## src/rtl/mem_arb_pkg.sv

```systemverilog
// rtl/mem_arb_pkg.sv - shared types and constants for the memory port arbiter
// Contents: FSM state encoding, requester port IDs, default widths/limits.

package mem_arb_pkg;

    typedef enum logic [1:0] {
        IDLE    = 2'b00,
        IF_BUSY = 2'b01,
        DM_BUSY = 2'b10
    } state_t;

    localparam logic PORT_IF = 1'b0;
    localparam logic PORT_DM = 1'b1;

    localparam int DEF_ADDR_W     = 32;
    localparam int DEF_DATA_W     = 32;
    localparam int DEF_FAIR_LIMIT = 4;
    localparam int FAIR_W         = 4;

endpackage

```

## src/rtl/mem_arb_select.sv

```systemverilog
// rtl/mem_arb_select.sv - grant selection with saturating DM-over-IF fairness counter
// Ports:
//   clk, reset         clock, async active-low reset
//   idle               arbiter is in IDLE and may grant this cycle
//   if_req, dm_req     raw requests
//   if_done, dm_done   completion pulses; a port in its done cycle is not a candidate
//   grant_valid        a grant is made this cycle
//   grant_port         PORT_IF or PORT_DM, meaningful when grant_valid=1

module mem_arb_select
    import mem_arb_pkg::*;
#(
    parameter int FAIR_LIMIT = DEF_FAIR_LIMIT
) (
    input  logic clk,
    input  logic reset,
    input  logic idle,
    input  logic if_req,
    input  logic dm_req,
    input  logic if_done,
    input  logic dm_done,
    output logic grant_valid,
    output logic grant_port
);

    localparam logic [FAIR_W-1:0] LIMIT = FAIR_W'(FAIR_LIMIT);

    logic [FAIR_W-1:0] fair_cnt;
    logic              if_cand;
    logic              dm_cand;

    // A requester whose done pulses this cycle is still holding its request
    // only because it has not yet seen the pulse; it must not be re-granted.
    assign if_cand = if_req & ~if_done;
    assign dm_cand = dm_req & ~dm_done;

    always_comb begin
        grant_valid = idle & (if_cand | dm_cand);
        grant_port  = PORT_IF;
        if (dm_cand && !(if_cand && fair_cnt == LIMIT)) begin
            grant_port = PORT_DM;
        end
    end

    always_ff @(posedge clk or negedge reset) begin
        if (!reset) begin
            fair_cnt <= '0;
        end else if (grant_valid) begin
            if (grant_port == PORT_IF || !if_req) begin
                fair_cnt <= '0;
            end else if (fair_cnt != LIMIT) begin
                fair_cnt <= fair_cnt + 1'b1;
            end
        end
    end

endmodule

```

## src/rtl/mem_port_arbiter.sv

```systemverilog
// rtl/mem_port_arbiter.sv - IF/DM arbiter for a shared single-ported memory
// Ports:
//   clk, reset                         clock, async active-low reset
//   if_req/if_addr/if_rdata/if_done    instruction fetch read port
//   dm_req/dm_we/dm_addr/dm_wdata/
//   dm_rdata/dm_done                   load/store port
//   mem_req/mem_we/mem_addr/mem_wdata/
//   mem_rdata/mem_ready                registered memory-side handshake
//   pipe_stall                         freeze PC and IF/ID while a requester waits
//   busy                               a transaction is in flight

module mem_port_arbiter
    import mem_arb_pkg::*;
#(
    parameter int ADDR_W     = DEF_ADDR_W,
    parameter int DATA_W     = DEF_DATA_W,
    parameter int FAIR_LIMIT = DEF_FAIR_LIMIT
) (
    input  logic              clk,
    input  logic              reset,
    input  logic              if_req,
    input  logic [ADDR_W-1:0] if_addr,
    output logic [DATA_W-1:0] if_rdata,
    output logic              if_done,
    input  logic              dm_req,
    input  logic              dm_we,
    input  logic [ADDR_W-1:0] dm_addr,
    input  logic [DATA_W-1:0] dm_wdata,
    output logic [DATA_W-1:0] dm_rdata,
    output logic              dm_done,
    output logic              mem_req,
    output logic              mem_we,
    output logic [ADDR_W-1:0] mem_addr,
    output logic [DATA_W-1:0] mem_wdata,
    input  logic [DATA_W-1:0] mem_rdata,
    input  logic              mem_ready,
    output logic              pipe_stall,
    output logic              busy
);

    state_t state;
    state_t next_state;
    logic   grant_valid;
    logic   grant_port;
    logic   idle;

    assign idle = (state == IDLE);

    mem_arb_select #(
        .FAIR_LIMIT (FAIR_LIMIT)
    ) u_select (
        .clk         (clk),
        .reset       (reset),
        .idle        (idle),
        .if_req      (if_req),
        .dm_req      (dm_req),
        .if_done     (if_done),
        .dm_done     (dm_done),
        .grant_valid (grant_valid),
        .grant_port  (grant_port)
    );

    always_ff @(posedge clk or negedge reset) begin
        if (!reset) begin
            state <= IDLE;
        end else begin
            state <= next_state;
        end
    end

    always_comb begin
        next_state = state;
        busy       = !idle;
        pipe_stall = (if_req & ~if_done) | (dm_req & ~dm_done);
        case (state)
            IDLE: begin
                if (grant_valid) begin
                    next_state = (grant_port == PORT_DM) ? DM_BUSY : IF_BUSY;
                end
            end
            IF_BUSY, DM_BUSY: begin
                if (mem_ready) begin
                    next_state = IDLE;
                end
            end
            default: next_state = IDLE;
        endcase
    end

    // Datapath: mem_* load on the grant edge and hold until completion;
    // done pulses are single-cycle and default low every edge.
    always_ff @(posedge clk or negedge reset) begin
        if (!reset) begin
            mem_req   <= 1'b0;
            mem_we    <= 1'b0;
            mem_addr  <= '0;
            mem_wdata <= '0;
            if_rdata  <= '0;
            dm_rdata  <= '0;
            if_done   <= 1'b0;
            dm_done   <= 1'b0;
        end else begin
            if_done <= 1'b0;
            dm_done <= 1'b0;
            case (state)
                IDLE: begin
                    if (grant_valid) begin
                        mem_req <= 1'b1;
                        if (grant_port == PORT_DM) begin
                            mem_we    <= dm_we;
                            mem_addr  <= dm_addr;
                            mem_wdata <= dm_wdata;
                        end else begin
                            mem_we    <= 1'b0;
                            mem_addr  <= if_addr;
                            mem_wdata <= '0;
                        end
                    end
                end
                IF_BUSY: begin
                    if (mem_ready) begin
                        if_rdata <= mem_rdata;
                        if_done  <= 1'b1;
                        mem_req  <= 1'b0;
                        mem_we   <= 1'b0;
                    end
                end
                DM_BUSY: begin
                    if (mem_ready) begin
                        if (!mem_we) begin
                            dm_rdata <= mem_rdata;
                        end
                        dm_done <= 1'b1;
                        mem_req <= 1'b0;
                        mem_we  <= 1'b0;
                    end
                end
                default: ;
            endcase
        end
    end

endmodule

```

## config.mk

```make
export PLATFORM = ihp-sg13g2
export DESIGN_NAME = mem_port_arbiter
export DESIGN_NICKNAME = d
export VERILOG_FILES = /design/src/rtl/mem_arb_pkg.sv /design/src/rtl/mem_arb_select.sv /design/src/rtl/mem_port_arbiter.sv
export SDC_FILE = /design/constraint.sdc
export NUM_CORES = 1
export LEC_CHECK = 0
export ABC_AREA = 1
export ABC_CLOCK_PERIOD_IN_PS = 2300
export BUFFER_PORTS_ARGS = -buffer_cell sg13g2_buf_2
export CAP_MARGIN = 10
export CORE_UTILIZATION = 35
export DETAILED_ROUTE_END_ITERATION = 10
export HOLD_SLACK_MARGIN = 0.03
export RECOVER_POWER = 100
export SYNTH_ARGS = -nofsm -noshare
export SYNTH_HDL_FRONTEND = slang
export SYNTH_SLANG_ARGS = --single-unit
```

## constraint.sdc

```tcl
create_clock -name clk -period 2.3 [get_ports clk]
set_clock_uncertainty 0.05 [all_clocks]
set_input_delay 0 -clock clk [delete_from_list [all_inputs] [get_ports clk]]
set_output_delay 0 -clock clk [all_outputs]
set_load 0.01 [all_outputs]
```

## ihp-sg13g2_excerpts/config.mk

```make
# From ihp-sg13g2/config.mk (excerpt)
# A value set with ?= is a default, which the design's own settings replace.
export DONT_USE_CELLS += \
sg13g2_lgcp_1 \
sg13g2_sighold \
sg13g2_slgcp_1 \
sg13g2_dfrbp_2
export CORE_MARGIN ?= 17.5
export PLACE_DENSITY ?= 0.65
export MIN_ROUTING_LAYER    ?= Metal2
export MAX_ROUTING_LAYER    ?= Metal5
```

## ihp-sg13g2_excerpts/tech.lef

```lef
# From ihp-sg13g2/lef/sg13g2_tech.lef (excerpt)
LAYER Metal1
  TYPE ROUTING ;
  DIRECTION HORIZONTAL ;
  PITCH 0.42 ;
  WIDTH 0.16 ;
END Metal1
LAYER Metal2
  TYPE ROUTING ;
  DIRECTION VERTICAL ;
  PITCH 0.48 ;
  WIDTH 0.20 ;
END Metal2
LAYER Metal3
  TYPE ROUTING ;
  DIRECTION HORIZONTAL ;
  PITCH 0.42 ;
  WIDTH 0.20 ;
END Metal3
LAYER Metal4
  TYPE ROUTING ;
  DIRECTION VERTICAL ;
  PITCH 0.48 ;
  WIDTH 0.20 ;
END Metal4
LAYER Metal5
  TYPE ROUTING ;
  DIRECTION HORIZONTAL ;
  PITCH 0.42 ;
  WIDTH 0.20 ;
END Metal5
# From ihp-sg13g2/lef/sg13g2_stdcell.lef (excerpt)
SITE CoreSite
  CLASS CORE ;
  SIZE 0.48 BY 3.78 ;
END CoreSite
```

## ihp-sg13g2_excerpts/setRC.tcl

```tcl
# From ihp-sg13g2/setRC.tcl (excerpt)
# kohm/um and pF/um, for estimates until the routed wires are extracted.
set_layer_rc -layer Metal2 -resistance 2.53519E-03 -capacitance 1.69121E-04
set_layer_rc -layer Metal3 -resistance 1.54329E-03 -capacitance 1.82832E-04
set_layer_rc -layer Metal4 -resistance 6.31424E-04 -capacitance 1.66454E-04
set_layer_rc -layer Metal5 -resistance 6.84051E-04 -capacitance 8.57431E-05
set_wire_rc -signal -resistance 2.07259E-03 -capacitance 1.73072E-04
set_wire_rc -clock -resistance 2.48603E-03 -capacitance 1.44812E-04
```

## ihp-sg13g2_excerpts/cells.lib

```liberty
/* Excerpt of the cell library that the flow read, with its values unchanged. Cells: for some kinds
   of gate, the type with the most instances after synthesis of run 1. It also covers part of the
   worst setup path after layout of run 1. Delay tables are given for some arcs of that path. Other
   cells, attributes and tables are omitted. */
/* ihp-sg13g2/lib/sg13g2_stdcell_typ_1p20V_25C.lib */
library (sg13g2_stdcell_typ_1p20V_25C) {
  delay_model : table_lookup;
  capacitive_load_unit (1,pf);
  leakage_power_unit : "1pW";
  time_unit : "1ns";
  voltage_unit : "1V";
  nom_temperature : 25;
  nom_voltage : 1.2;
  operating_conditions (sg13g2_stdcell_typ_1p20V_25C) {
    process : 1;
    temperature : 25;
    voltage : 1.2;
  }
  lu_table_template (TIMING_DELAY_7x7ds1) {
    variable_1 : input_net_transition;
    variable_2 : total_output_net_capacitance;
  }
  cell (sg13g2_dfrbpq_1) {
    area : 48.9888;
    cell_leakage_power : 510.516;
    pin (Q) {
      direction : "output";
      function : "IQ";
      max_capacitance : 0.3;
    }
    pin (CLK) {
      direction : "input";
      capacitance : 0.00276968;
    }
    pin (D) {
      direction : "input";
      capacitance : 0.00141962;
    }
    pin (RESET_B) {
      direction : "input";
      capacitance : 0.00508666;
    }
    ff (IQ,IQN) {
      clear : "RESET_B'";
      clocked_on : "CLK";
      next_state : "D";
    }
  }
  cell (sg13g2_inv_1) {
    area : 5.4432;
    cell_leakage_power : 63.0032;
    pin (Y) {
      direction : "output";
      function : "!(A)";
      max_capacitance : 0.3;
    }
    pin (A) {
      direction : "input";
      capacitance : 0.00286745;
    }
  }
  cell (sg13g2_nand2_1) {
    area : 7.2576;
    cell_leakage_power : 81.2456;
    pin (Y) {
      direction : "output";
      function : "!(A*B)";
      max_capacitance : 0.3;
      timing () {
        related_pin : "A";
        timing_sense : negative_unate;
        timing_type : combinational;
        cell_rise (TIMING_DELAY_7x7ds1) {
          index_1 ("0.0186, 0.0966, 0.174, 0.3294, 0.6408, 1.263, 2.5074");
          index_2 ("0.001, 0.0234, 0.039, 0.0648, 0.108, 0.18, 0.3");
          values ( \
            "0.022718, 0.0868603, 0.130096, 0.20142, 0.320847, 0.520133, 0.85146", \
            "0.0437056, 0.129513, 0.174291, 0.246105, 0.365471, 0.565524, 0.89649", \
            "0.0541793, 0.163308, 0.213434, 0.287968, 0.407899, 0.606988, 0.938816", \
            "0.0673349, 0.215685, 0.278617, 0.36541, 0.493274, 0.695091, 1.0268", \
            "0.0822709, 0.29173, 0.37664, 0.49014, 0.644312, 0.865312, 1.20561", \
            "0.0964593, 0.388683, 0.511224, 0.665425, 0.871485, 1.1448, 1.53076", \
            "0.10454, 0.507495, 0.681373, 0.905076, 1.19194, 1.56387, 2.05647" \
          );
        }
      }
    }
    pin (A) {
      direction : "input";
      capacitance : 0.00288593;
    }
    pin (B) {
      direction : "input";
      capacitance : 0.00297812;
    }
  }
  cell (sg13g2_nor2_1) {
    area : 7.2576;
    cell_leakage_power : 82.9235;
    pin (Y) {
      direction : "output";
      function : "!(A+B)";
      max_capacitance : 0.3;
    }
    pin (A) {
      direction : "input";
      capacitance : 0.00304068;
    }
    pin (B) {
      direction : "input";
      capacitance : 0.00291906;
    }
  }
  cell (sg13g2_nor2_2) {
    area : 10.8864;
    pin (Y) {
      direction : "output";
      function : "!(A+B)";
      max_capacitance : 0.3;
      timing () {
        related_pin : "B";
        timing_sense : negative_unate;
        timing_type : combinational;
        cell_rise (TIMING_DELAY_7x7ds1) {
          index_1 ("0.0186, 0.0966, 0.174, 0.3294, 0.6408, 1.263, 2.5074");
          index_2 ("0.001, 0.0234, 0.039, 0.0648, 0.108, 0.18, 0.3");
          values ( \
            "0.0310609, 0.0993172, 0.144975, 0.219761, 0.344584, 0.552478, 0.899323", \
            "0.0515849, 0.133242, 0.179925, 0.255235, 0.380412, 0.588677, 0.935714", \
            "0.062146, 0.161613, 0.212425, 0.289809, 0.415365, 0.623506, 0.970105", \
            "0.0767924, 0.204997, 0.266687, 0.354271, 0.486423, 0.696637, 1.04305", \
            "0.0960221, 0.26652, 0.346924, 0.456857, 0.612191, 0.839146, 1.19266", \
            "0.121341, 0.34647, 0.454533, 0.599503, 0.797765, 1.07213, 1.46405", \
            "0.153764, 0.45101, 0.594452, 0.790402, 1.05603, 1.41106, 1.90204" \
          );
        }
      }
    }
    pin (A) {
      direction : "input";
      capacitance : 0.00580332;
    }
    pin (B) {
      direction : "input";
      capacitance : 0.00560432;
    }
  }
  cell (sg13g2_o21ai_1) {
    area : 9.072;
    cell_leakage_power : 126.64;
    pin (Y) {
      direction : "output";
      function : "!((A1+A2)*B1)";
      max_capacitance : 0.3;
    }
    pin (A1) {
      direction : "input";
      capacitance : 0.00337155;
    }
    pin (A2) {
      direction : "input";
      capacitance : 0.0033406;
    }
    pin (B1) {
      direction : "input";
      capacitance : 0.00320963;
    }
  }
}
```

; ---- The excerpt's cells in the synthesized netlist of run 1
[synth_cell_usage]
columns = cell_type, n, area_um2
row1 = dfrbpq_1, 138, 6760.5
row2 = nand2_1, 115, 834.6
row3 = inv_1, 104, 566.1
row4 = o21ai_1, 66, 598.8
row5 = nor2_1, 55, 399.2
row6 = nor2_2, 12, 130.6
row7 = types not in the excerpt (16), 204, 2015.8
row8 = all cells, 694, 11305.5

; ---- Slew, load and delay along the final worst setup path of run 1
; Loads are pin plus wire capacitance. Wire resistance can move a delay away from a plain table lookup.
[layout_path_start]
kind = reg-to-reg
launch_clk_at_ns = 0.3627
[layout_path_arcs]
columns = cell_type, pins, edges, wire_delay_in_ns, input_slew_ns, fanout, output_load_pF, cell_delay_ns, out_arrival_ns
row1 = dfrbpq_1, CLK -> Q, rise -> rise, 0.0000, 0.0239, 4, 0.0198, 0.2134, 0.5761
row2 = inv_1, A -> Y, rise -> fall, 0.0003, 0.0877, 2, 0.0136, 0.0795, 0.6559
row3 = nor2_2, B -> Y, fall -> rise, 0.0002, 0.0606, 2, 0.0089, 0.0688, 0.7249
row4 = nand3_1, B -> Y, rise -> fall, 0.0001, 0.0592, 6, 0.0250, 0.2160, 0.9410
row5 = nand2_1, A -> Y, fall -> rise, 0.0002, 0.2217, 8, 0.0469, 0.2568, 1.1980
row6 = nand2_2, A -> Y, rise -> fall, 0.0004, 0.2204, 7, 0.0374, 0.1896, 1.3880
row7 = buf_1, A -> X, fall -> fall, 0.0013, 0.1609, 8, 0.0341, 0.1837, 1.5729
row8 = nor2_1, B -> Y, fall -> rise, 0.0001, 0.1118, 1, 0.0116, 0.1311, 1.7041
row9 = nor2_1, A -> Y, rise -> fall, 0.0003, 0.1218, 1, 0.0023, 0.0608, 1.7652
row10 = dlygate4sd3_1, A -> X, fall -> fall, 0.0000, 0.0375, 1, 0.0043, 0.3810, 2.1462
[layout_path_end]
t_arrival_ns = 2.1463
t_required_ns = 2.4934
slack_ns = 0.3471

==> results of run 1 <==
[flip-flops by register name, summed over array words and instances, names as in the netlist]
signal and flops:
mem_we 1, dm_rdata 32, mem_addr 32, state 2, u_select.fair_cnt 4, mem_req 1
if_rdata 32, mem_wdata 32, if_done 1, dm_done 1
[stage by stage]
stage	cell area, um^2	utilization (%)	setup slack [ns]
floorplan	11300	-	1.32
global placement	13800	43.4	0.829
detailed placement	13800	43.4	0.790
CTS	17500	55.2	0.432
global route	17200	54.2	0.165
finish	17200	54.2	0.347
[cells in the mapped netlist]
| library cell | count |
|---|---|
| a21oi_1 | 32 |
| buf_1 | 6 |
| buf_2 | 20 |
| buf_4 | 8 |
| buf_8 | 6 |
| dfrbpq_1 | 138 |
| inv_1 | 104 |
| inv_2 | 3 |
| inv_4 | 1 |
| nand2_1 | 115 |
| nand2_2 | 4 |
| nand2b_1 | 33 |
| nand2b_2 | 1 |
| nand3_1 | 71 |
| nand4_1 | 14 |
| nor2_1 | 55 |
| nor2_2 | 12 |
| nor2b_2 | 1 |
| nor3_1 | 2 |
| nor4_1 | 1 |
| o21ai_1 | 66 |
| xnor2_1 | 1 |
[cells in the final DEF (no fill, tap or decap)]
master,synthesis,routed
a21oi_1,32,32
buf_1,6,213
buf_16,0,16
buf_2,20,132
buf_8,6,33
dfrbpq_1,138,138
dlygate4sd3_1,0,133
inv_1,104,117
inv_2,3,1
nand2_1,115,118
nand2_2,4,1
nand2b_1,33,33
nand2b_2,1,1
nand3_1,71,71
nand4_1,14,14
nor2_1,55,64
nor2_2,12,3
nor2b_1,0,1
nor3_1,2,2
nor4_1,1,1
o21ai_1,66,66
xnor2_1,1,1
[final timing paths]
check                                     start             to  slack, ns  cells after the start
hold reg to reg                         mem_req        mem_req       0.23                      2
setup reg to reg           u_select.fair_cnt[2]   mem_addr[23]       0.35                      9
min in group asynchronous                 reset   if_rdata[29]       0.35                      2
hold / removal                     dm_wdata[11]  mem_wdata[11]       0.13                      4
setup / recovery           u_select.fair_cnt[2]   mem_addr[23]       0.35                      9
max in group asynchronous                 reset   dm_rdata[30]       1.07                      5
[power by group through the flow]
stage	registers (mW)	clock network (mW)	logic, mW
3_5_place_dp	5.07	0	2.51
3_3_place_gp	5.08	0	2.47
5_1_grt	5.14	3.08	2.98
2_1_floorplan	5.19	0	1.14
6_report	5.05	2.92	2.69
4_1_cts	5.07	2.96	2.90
[worst max-delay path, delay by kind of cell, from the launching register on]
kind / cells / cell delay [ns]
AND/OR/NAND/NOR: 6 / 0.93
flip-flops: 1 / 0.21
buffers and inverters: 3 / 0.64
[layout make-up]
class	instances	area [um^2]
repair buffers	478	4920
inverters	108	590
clock buffers	49	1500
multi-input cells	408	3420
clock inverters	10	54.4
flip-flops and latches	138	6760
fillers	1747	14600
[per-layer routing]
metal	global-route usage [%]	part of all wire (%)	wire [um]
Metal2	20.8	50	15500
Metal3	14.5	47	14400
Metal4	0	2.7	822
Metal5	0	0.023	7
[logic make-up after synthesis]
| kind of cell | Yosys count | synth area share (%) |
|---|---|---|
| and+or+nand+nor | 309 | 22.6 |
| xor gates and xnor gates | 1 | 0.128 |
| buffers and inverters | 148 | 9.57 |
| DFF | 138 | 59.8 |
| AOI/OAI and AO/OA | 98 | 7.86 |
==> results.md, run 1 <==
| Quantity | Value |
| --- | --- |
| VDD IR max | 7.16 mV |
| Clock tree from TritonCTS | done |
| Worst path slowest cell | dlygate4sd3_1 |
| Wire length of the first global-routing pass | 45,600 um |
| Required time worst endpoint | 2.49 ns |
| Total number of H-tree levels | 5 |
| Cell Int Power | 7.98 mW |
| Critical path data arrival time | 2.15 ns |
| I/O pin cnt | 268 |
| Yosys synthesis warning count | 1 |
| Number of max-slew violations in the final report | 0 |
| Inst Count DP | 999 |
| Power share of the clock group | 27.4% |
| Combinational group share of total power | 25.2% |
| DRC violation total after the first TritonRoute iteration | 237 |
| Post-layout power | 10.7 mW |
| Detailed Route WL | 30,800 um |
| Register bit count reported by yosys | 138 |
| Number of distinct library cell variants in the gate-level netlist after synthesis | 22 |
| Path class of the lowest-slack min-delay path | in -> reg |
| Via Count | 6,267 |
| Switching power of the nets | 2.68 mW |
| Unrepaired setup endpoints after global routing | no |
| 1st-pass router iterations | 4 |
| Largest fanout on the critical path | 8 |
| Sequential element share of the synthesized area | 59.8% |
| GRT Overall Usage | 8.69% |
| Drt via density | 5.26 |
| Max-slew headroom at the worst pin | 84.7% |
| Transition time at the pin with the least slew margin | 0.383 ns |
| Fraction of power spent switching nets | 25.2% |
| Final Hold Slack | 0.126 ns |
| Ratio of total power to cell area | 619 nW/um^2 |
| Largest net degree at the start of global routing | 17 |
| Final period demand of the worst path | 1.95 ns |
| Global route overflow | 0 |
| Root buffer selected by CTS | buf_8 |
| Violated checks | max-fanout violations |
| Number of buffers between clock root and the deepest sink | 3 |
| Ant diodes | 0 |
| Detailed-placement wirelength estimate | 22,500 um |
| Clock transition time at the flip-flop clock pins of the worst setup and hold paths | 0.02 ns |
| Post-detailed-route count of antenna-violating nets | 0 |
| Clock buffer count from CTS | 49 |
| Nets@finish | 1,317 |
| Antenna violations before repair | 0 |
| Number of well-tap cells placed | 0 |
| Routed WL per cell | 25.8 um |
| Synth Net Count | 828 |
| DRC errors left | 0 |
| Count of standard-cell rows | 47 |
| Fraction of post-synthesis cell area in the top cell type by area | 59.8% |
| Pleak | 1050 nW |
| Class of the most critical setup path | reg -> reg |
| Area leader, netlist | dfrbpq_1 |
| Chain of cells forming the critical path | inv_1 -> nor2_2 -> nand3_1 -> nand2_1 -> nand2_2 -> buf_1 -> nor2_1 -> nor2_1 -> dlygate4sd3_1 |
| Share of the clock period used by the worst path | 84.9% |
| Synthesized area per cell | 16.3 um^2 |
| Post-Route Setup TNS | 0 ns |
| # Post-CTS Setup Buffers | 0 |
| Dominant cells by area after synthesis | dfrbpq_1 60%, nand2_1 7.4%, nand3_1 5.7%, o21ai_1 5.3%, inv_1 5.0% |
| Initial core utilization | 35.5% |
| Total core area | 31,800 um^2 |
| Max stage delay on crit path | 0.38 ns |
| Setup violation total in the final timing report | 0 |
| Final cell count without fillers | 1,191 |
| Quantity of gates resized following cts | 0 |
| Type of element capturing the critical path | flip-flop |
| Hold violation total from the final report | 0 |
| Area delta synth->final | 52.5% |
| Via count of the first global-routing pass | 6,461 |
| Kind of start point of the critical path | flip-flop |
| Synthesized netlist cell count | 694 |
| Number of max-fanout violations in the final report | 1 |
| Netlist Area Pre-Place | 11,300 um^2 |
| Horizontal die dimension | 215 um |
| Source-to-sink clock delay at the later pin of the worst-skew pair | 0.36 ns |
| Run status | complete, but fails checks |
| Final weighted congestion in routability-driven placement | 0.572 |
| Hold bufs inserted after CTS | 133 |
| Die Outline Area | 46,100 um^2 |
| Number of I/O port buffers | 267 |
| Share of layout cells above drive strength 1 | 15.7% |
| Height of the die | 215 um |
| Sequential share of power | 47.4% |
| Number of maximum-capacitance constraint violations | 0 |
| CTS Sinks | 138 |
| CP most frequent cell | nor2_1 |
| Highest Clock Rate | 512 MHz |
No activity file was read; power rests on OpenSTA's default activity.
==> run 2: changes to the inputs <==
ABC_CLOCK_PERIOD_IN_PS = 1900   (was 2300)
clock period = 1.9 ns   (was 2.3 ns; I/O delays follow)
==> run 2 against run 1 <==
The flow still finishes with violations (max-fanout violations). Wire length decreased by 0.88%. Design area up 0.34%. Core utilization increased by 0.18 points. Non-clock buffer count is 6 higher. Final cell count rose by 0.50%. Largest cell class unchanged. Largest power group unchanged.
==> results.md, run 2 (synthesis results as in run 1) <==
| Quantity | Value | Change |
| --- | --- | --- |
| DRC violation total after the first TritonRoute iteration | 223 | -5.9% |
| Leading cell type in the layout, fill and taps excluded | buf_1 |  |
| Global route overflow | 0 | unchanged |
| Drt via density | 5.27 | +0.15% |
| Commonest cells after routing, fill and taps aside | 218 x buf_1, 138 x dfrbpq_1, 133 x dlygate4sd3_1, 133 x buf_2, 117 x nand2_1 |  |
| 1st-pass router iterations | 4 | unchanged |
| Kind of start point of the critical path | flip-flop |  |
| Height of the die | 215 um | unchanged |
| Category of cells accounting for the largest share of critical-path delay | buffers and inverters |  |
| Post-layout power | 12.9 mW | +21% |
| Largest net degree at the start of global routing | 17 | unchanged |
| Post-detailed-route count of antenna-violating nets | 0 | unchanged |
| Wire length of the first global-routing pass | 45,600 um | unchanged |
| Max stage delay on crit path | 0.40 ns | +0.02 ns |
| Share of the clock period used by the worst path | 93.3% | +8.4 points |
| Antenna violations before repair | 0 | unchanged |
| Worst Path Buf+Inv | 4 | +1 |
| Number of buffers between clock root and the deepest sink | 3 | unchanged |
| Horizontal die dimension | 215 um | unchanged |
| Critical path data arrival time | 1.97 ns | -0.18 ns |
| Ratio of total power to cell area | 747 nW/um^2 | +21% |
| Hold violation total from the final report | 0 | unchanged |
| Sum of routed wire segments on Metal2 | 15,400 um | -0.89% |
| Class of the most critical setup path | reg -> reg |  |
| Routed length on Metal3 | 14,300 um | -0.60% |
| Setup violation total in the final timing report | 0 | unchanged |
| Path class of the lowest-slack min-delay path | in -> reg |  |
| Detailed-placement wirelength estimate | 22,600 um | +0.59% |
| Via Count | 6,308 | +0.65% |
| Required time worst endpoint | 2.09 ns | -0.40 ns |
| Clock buffer count from CTS | 49 | unchanged |
| VDD IR max | 12.4 mV | +73% |
| Violated checks | max-fanout violations |  |
| Initial core utilization | 35.5% | unchanged |
| Combinational group share of total power | 25.3% | about the same |
| Max-slew headroom at the worst pin | 84.0% | -0.77 points |
| Total core area | 31,800 um^2 | unchanged |
| Pleak | 1050 nW | -0.24% |
| Final period demand of the worst path | 1.77 ns | -0.181 ns |
| Clock tree from TritonCTS | done |  |
| Transition time at the pin with the least slew margin | 0.402 ns | +0.0193 ns |
| Detailed Route WL | 30,500 um | -0.88% |
| Final weighted congestion in routability-driven placement | 0.584 | +2.2% |
| Highest Clock Rate | 564 MHz | +10% |
| Routed length on Metal4 | 784 um | -4.6% |
| Inst Count DP | 1,005 | +0.60% |
| Number of I/O port buffers | 267 | unchanged |
| Via count of the first global-routing pass | 6,546 | +1.3% |
| Chain of cells forming the critical path | nor2_2 -> nand3_1 -> buf_1 -> buf_1 -> buf_1 -> nand3_1 -> nand3_1 -> dlygate4sd3_1 -> nand2_1 |  |
| Type of element capturing the critical path | flip-flop |  |
| Post-Route Setup TNS | 0 ns | unchanged |
| Final cell count without fillers | 1,197 | +0.50% |
| DRC errors left | 0 | unchanged |
| Routed WL per cell | 25.5 um | -1.4% |
| Run status | complete, but fails checks |  |
| Count of standard-cell rows | 47 | unchanged |
| Worst path slowest cell | dlygate4sd3_1 |  |
| Root buffer selected by CTS | buf_8 |  |
| Unrepaired setup endpoints after global routing | no |  |
| Number of max-fanout violations in the final report | 1 | unchanged |
| Die Outline Area | 46,100 um^2 | unchanged |
| Total number of H-tree levels | 5 | unchanged |
| Source-to-sink clock delay at the later pin of the worst-skew pair | 0.36 ns | about the same |
| Quantity of gates resized following cts | 0 | unchanged |
| CTS Sinks | 138 | unchanged |
| I/O pin cnt | 268 | unchanged |
| Ant diodes | 0 | unchanged |
| Number of well-tap cells placed | 0 | unchanged |
| Number of max-slew violations in the final report | 0 | unchanged |
| Sequential share of power | 47.3% | about the same |
| Cell Int Power | 9.68 mW | +21% |
| Nets@finish | 1,323 | +0.46% |
| Switching power of the nets | 3.24 mW | +21% |
| Fraction of power spent switching nets | 25.1% | -0.081 points |
| Power share of the clock group | 27.5% | about the same |
| # Post-CTS Setup Buffers | 0 | unchanged |
| Area delta synth->final | 53.0% |  |
| Clock transition time at the flip-flop clock pins of the worst setup and hold paths | 0.02 ns | about the same |
| Number of maximum-capacitance constraint violations | 0 | unchanged |
| Largest fanout on the critical path | 8 | unchanged |
| GRT Overall Usage | 8.70% | +0.011 points |
| Share of layout cells above drive strength 1 | 16.0% | +0.34 points |
run 2: worst reg2reg max path, delay by kind of cell, from the launching register on:
kind,cells,stage delay (ns)
simple gates,5,0.53
buf+inv,4,0.86
flops,1,0.21
run 2: cell type report:
cell class / instances / area (um^2)
Fill cell: 1743 / 14500
Clock buffer: 49 / 1500
Timing Repair Buffer: 484 / 4960
Clock inverter: 10 / 54.4
Sequential cell: 138 / 6760
Multi-Input combinational cell: 408 / 3430
Inverter: 108 / 591
run 2: path summary, 6_finish.rpt:
kind,start,endpoint,slack (ns),depth (start not counted)
setup / recovery,u_select.fair_cnt[0],mem_addr[24],0.13,9
hold / removal,dm_wdata[2],mem_wdata[2],0.13,4
setup reg to reg,u_select.fair_cnt[0],mem_addr[24],0.13,9
hold reg to reg,dm_rdata[23],dm_rdata[23],0.23,2
max in group asynchronous,reset,mem_wdata[31],0.75,5
min in group asynchronous,reset,dm_rdata[23],0.28,2
run 2: through the flow:
step	hold WS (ns)	cell area (um^2)	setup WS (ns)	util [%]
after global routing	0.114	17300	0.00234	54.4
after floorplan	0.0470	11300	0.922	-
after CTS	0.103	17600	0.155	55.4
final	0.134	17300	0.128	54.4
after global placement	0.119	13900	0.513	43.6
after detailed placement	0.124	13900	0.459	43.6
run 2: what timing repair did:
action / CTS / global route
endpoints found under the setup margin: 0 / 1
hold endpoints to repair: 148 / 0
hold buffers: 133 / 0
run 2: power groups by stage:
stage | Clock (mW) | Combinational (mW) | Sequential, mW
2_1_floorplan | 0 | 1.38 | 6.29
3_3_place_gp | 0 | 2.99 | 6.14
3_5_place_dp | 0 | 3.05 | 6.13
4_1_cts | 3.60 | 3.53 | 6.12
5_1_grt | 3.75 | 3.63 | 6.21
6_report | 3.55 | 3.26 | 6.11
run 2: routing by layer:
layer	vias to the layer above	share of wire, %	track usage [%]
Metal1	3297	-	-
Metal3	114	47	14.7
Metal5	-	0	0
Metal2	2897	50	20.6
Metal4	0	2.6	0.0767
==> run 3: changes to the inputs <==
ABC_CLOCK_PERIOD_IN_PS = 1850   (was 1900)
clock period = 1.85 ns   (was 1.9 ns; I/O delays follow)
==> run 3 against run 2 <==
The run still ends with max-fanout violations unresolved. Wire length increased by 1.8%. Maximum frequency increased by 5.0%. Via count about the same. Combinational power increased by 5%. Die area unchanged. Register-to-register slack improved by 0.04 ns. Non-clock buffer count increased by 5. Clock power increased by 3%. Global-route usage increased by 0.21 points. Design area increased by 0.40%. Count of clock-buffer cells in the layout unchanged.
==> results.md, run 3 (synthesis results as in run 1) <==
| Quantity | Value | Change |
| --- | --- | --- |
| Via count of the first global-routing pass | 6,686 | +2.1% |
| Class of the most critical setup path | reg -> reg |  |
| Post-detailed-route count of antenna-violating nets | 0 | unchanged |
| Global route overflow | 0 | unchanged |
| Transition time at the pin with the least slew margin | 0.326 ns | -0.0767 ns |
| CTS Sinks | 138 | unchanged |
| Via Count | 6,310 | +0.032% |
| Wire length of the first global-routing pass | 46,800 um | +2.5% |
| VDD IR max | 8.87 mV | -28% |
| Number of well-tap cells placed | 0 | unchanged |
| Count of standard-cell rows | 47 | unchanged |
| Initial core utilization | 35.5% | unchanged |
| Total core area | 31,800 um^2 | unchanged |
| Final weighted congestion in routability-driven placement | 0.583 | -0.27% |
| Number of buffers between clock root and the deepest sink | 3 | unchanged |
| Setup violation total in the final timing report | 0 | unchanged |
| Number of maximum-capacitance constraint violations | 0 | unchanged |
| Antenna violations before repair | 0 | unchanged |
| Hold-critical path endpoint | mem_wdata[11] |  |
| Category of cells accounting for the largest share of critical-path delay | buffers and inverters |  |
| Final Hold Slack | 0.141 ns | +0.00729 ns |
| Violated checks | max-fanout violations |  |
| Max stage delay on crit path | 0.41 ns | about the same |
| Die Outline Area | 46,100 um^2 | unchanged |
| Drt via density | 5.25 | -0.38% |
| Root buffer selected by CTS | buf_8 |  |
| GRT Overall Usage | 8.90% | +0.21 points |
| Run status | complete, but fails checks |  |
| Quantity of gates resized following cts | 0 | unchanged |
| Detailed-placement wirelength estimate | 23,100 um | +2.4% |
| Chain of cells forming the critical path | inv_2 -> nor2_2 -> nand3_1 -> buf_1 -> buf_1 -> buf_1 -> nand3_1 -> nand3_1 -> dlygate4sd3_1 -> nand2_1 |  |
| 1st-pass router iterations | 5 | +1 |
| Unrepaired setup endpoints after global routing | no |  |
| Largest net degree at the start of global routing | 17 | unchanged |
| DRC errors left | 0 | unchanged |
| Critical path data arrival time | 1.88 ns | -0.09 ns |
| Post-Route Setup TNS | 0 ns | unchanged |
| Highest Clock Rate | 593 MHz | +5.0% |
| Ratio of total power to cell area | 768 nW/um^2 | +2.8% |
| Total number of H-tree levels | 5 | unchanged |
| Commonest cells after routing, fill and taps aside | 222 x buf_1, 138 x dfrbpq_1, 133 x dlygate4sd3_1, 133 x buf_2, 118 x nand2_1 |  |
| Max-slew headroom at the worst pin | 87.0% | +3.1 points |
| Leading cell type in the layout, fill and taps excluded | buf_1 |  |
| Source-to-sink clock delay at the later pin of the worst-skew pair | 0.36 ns | about the same |
| I/O pin cnt | 268 | unchanged |
| Startpoint of the worst hold path | dm_wdata[11] |  |
| Path class of the lowest-slack min-delay path | in -> reg |  |
| Largest fanout on the critical path | 8 | unchanged |
| Required time worst endpoint | 2.05 ns | -0.04 ns |
| Final period demand of the worst path | 1.69 ns | -0.0850 ns |
| Height of the die | 215 um | unchanged |
| DRC violation total after the first TritonRoute iteration | 273 | +22% |
| Horizontal die dimension | 215 um | unchanged |
| Reg-to-reg startpoint | u_select.fair_cnt[2] |  |
| Worst path slowest cell | dlygate4sd3_1 |  |
| Nets@finish | 1,328 | +0.38% |
| Area delta synth->final | 53.6% |  |
| Clock buffer count from CTS | 49 | unchanged |
| Hold violation total from the final report | 0 | unchanged |
| Register-to-register setup slack | 0.16 ns | +0.04 ns |
| R2R Path End | mem_addr[26] |  |
| Clock tree from TritonCTS | done |  |
| Number of I/O port buffers | 267 | unchanged |
| Number of max-slew violations in the final report | 0 | unchanged |
| Number of max-fanout violations in the final report | 1 | unchanged |
| Detailed Route WL | 31,100 um | +1.8% |
| Share of the clock period used by the worst path | 91.2% | -2.1 points |
| Critical path depth | 10 | +1 |
| Kind of start point of the critical path | flip-flop |  |
| Routed WL per cell | 25.8 um | +1.3% |
| Share of layout cells above drive strength 1 | 16.4% | +0.35 points |
| Ant diodes | 0 | unchanged |
| Worst Path Buf+Inv | 5 | +1 |
| Clock transition time at the flip-flop clock pins of the worst setup and hold paths | 0.03 ns | about the same |
| R2r worst-path depth | 10 | +1 |
| Pleak | 1040 nW | -1.1% |
| Number of instances on the worst hold path | 4 | unchanged |
| Type of element capturing the critical path | flip-flop |  |
==> run 3: cell types whose count changed in the layout (fill, tap and decap cells not counted), sizes merged <==
cell	change
buf	+5
==> run 3: worst max-delay path by stage <==
stage,start,end
3_5_place_dp,u_select.fair_cnt[0],mem_addr[26]
3_3_place_gp,u_select.fair_cnt[0],mem_addr[18]
2_1_floorplan,if_done,mem_addr[17]
4_1_cts,u_select.fair_cnt[0],mem_addr[18]
6_report,u_select.fair_cnt[2],mem_addr[26]
5_1_grt,u_select.fair_cnt[0],mem_addr[19]
==> run 3: layout make-up <==
| class | instances | area (um^2) |
|---|---|---|
| Clock buffer | 49 | 1500 |
| Timing Repair Buffer | 489 | 5010 |
| Inverter | 108 | 597 |
| Fill cell | 1786 | 14400 |
| Sequential cell | 138 | 6760 |
| Clock inverter | 10 | 54.4 |
| Multi-Input combinational cell | 408 | 3440 |
==> run 3: metrics by stage <==
stage	worst slack [ns]	cells	util, %	power, mW	instance area [um^2]
finish	0.163	1202	54.6	13.3	17400
global route	0.0424	1202	54.6	14.0	17400
CTS	0.0431	1200	55.5	13.7	17600
detailed placement	0.416	1008	43.8	9.49	13900
global placement	0.461	1007	43.7	9.42	13900
floorplan	0.872	694	-	7.87	11300
==> run 3: worst min-delay path, delay by kind of cell <==
family,cells,cell delay (ns)
buffers and inverters,2,0.43
AOI/OAI and AO/OA,1,0.04
and+or+nand+nor,1,0.04
==> run 3: metal layers <==
layer	vias up	GRT usage, %	routed length (um)
Metal1	3315	-	-
Metal2	2874	21.5	16000
Metal3	119	14.6	14300
Metal4	2	0.144	751
Metal5	-	0	13
==> run 3: repair_timing <==
item / 4_1_cts / 5_1_grt
hold endpoints to repair: 148 / 0
setup endpoints to repair: 0 / 9
setup buffers: 0 / 2
hold buffers: 133 / 0
==> run 3: where the power goes <==
part	total, mW	internal (mW)	switching [mW]
Clock	3.65	2.57	1.07
Combinational	3.42	1.57	1.85
Sequential	6.27	5.82	0.444
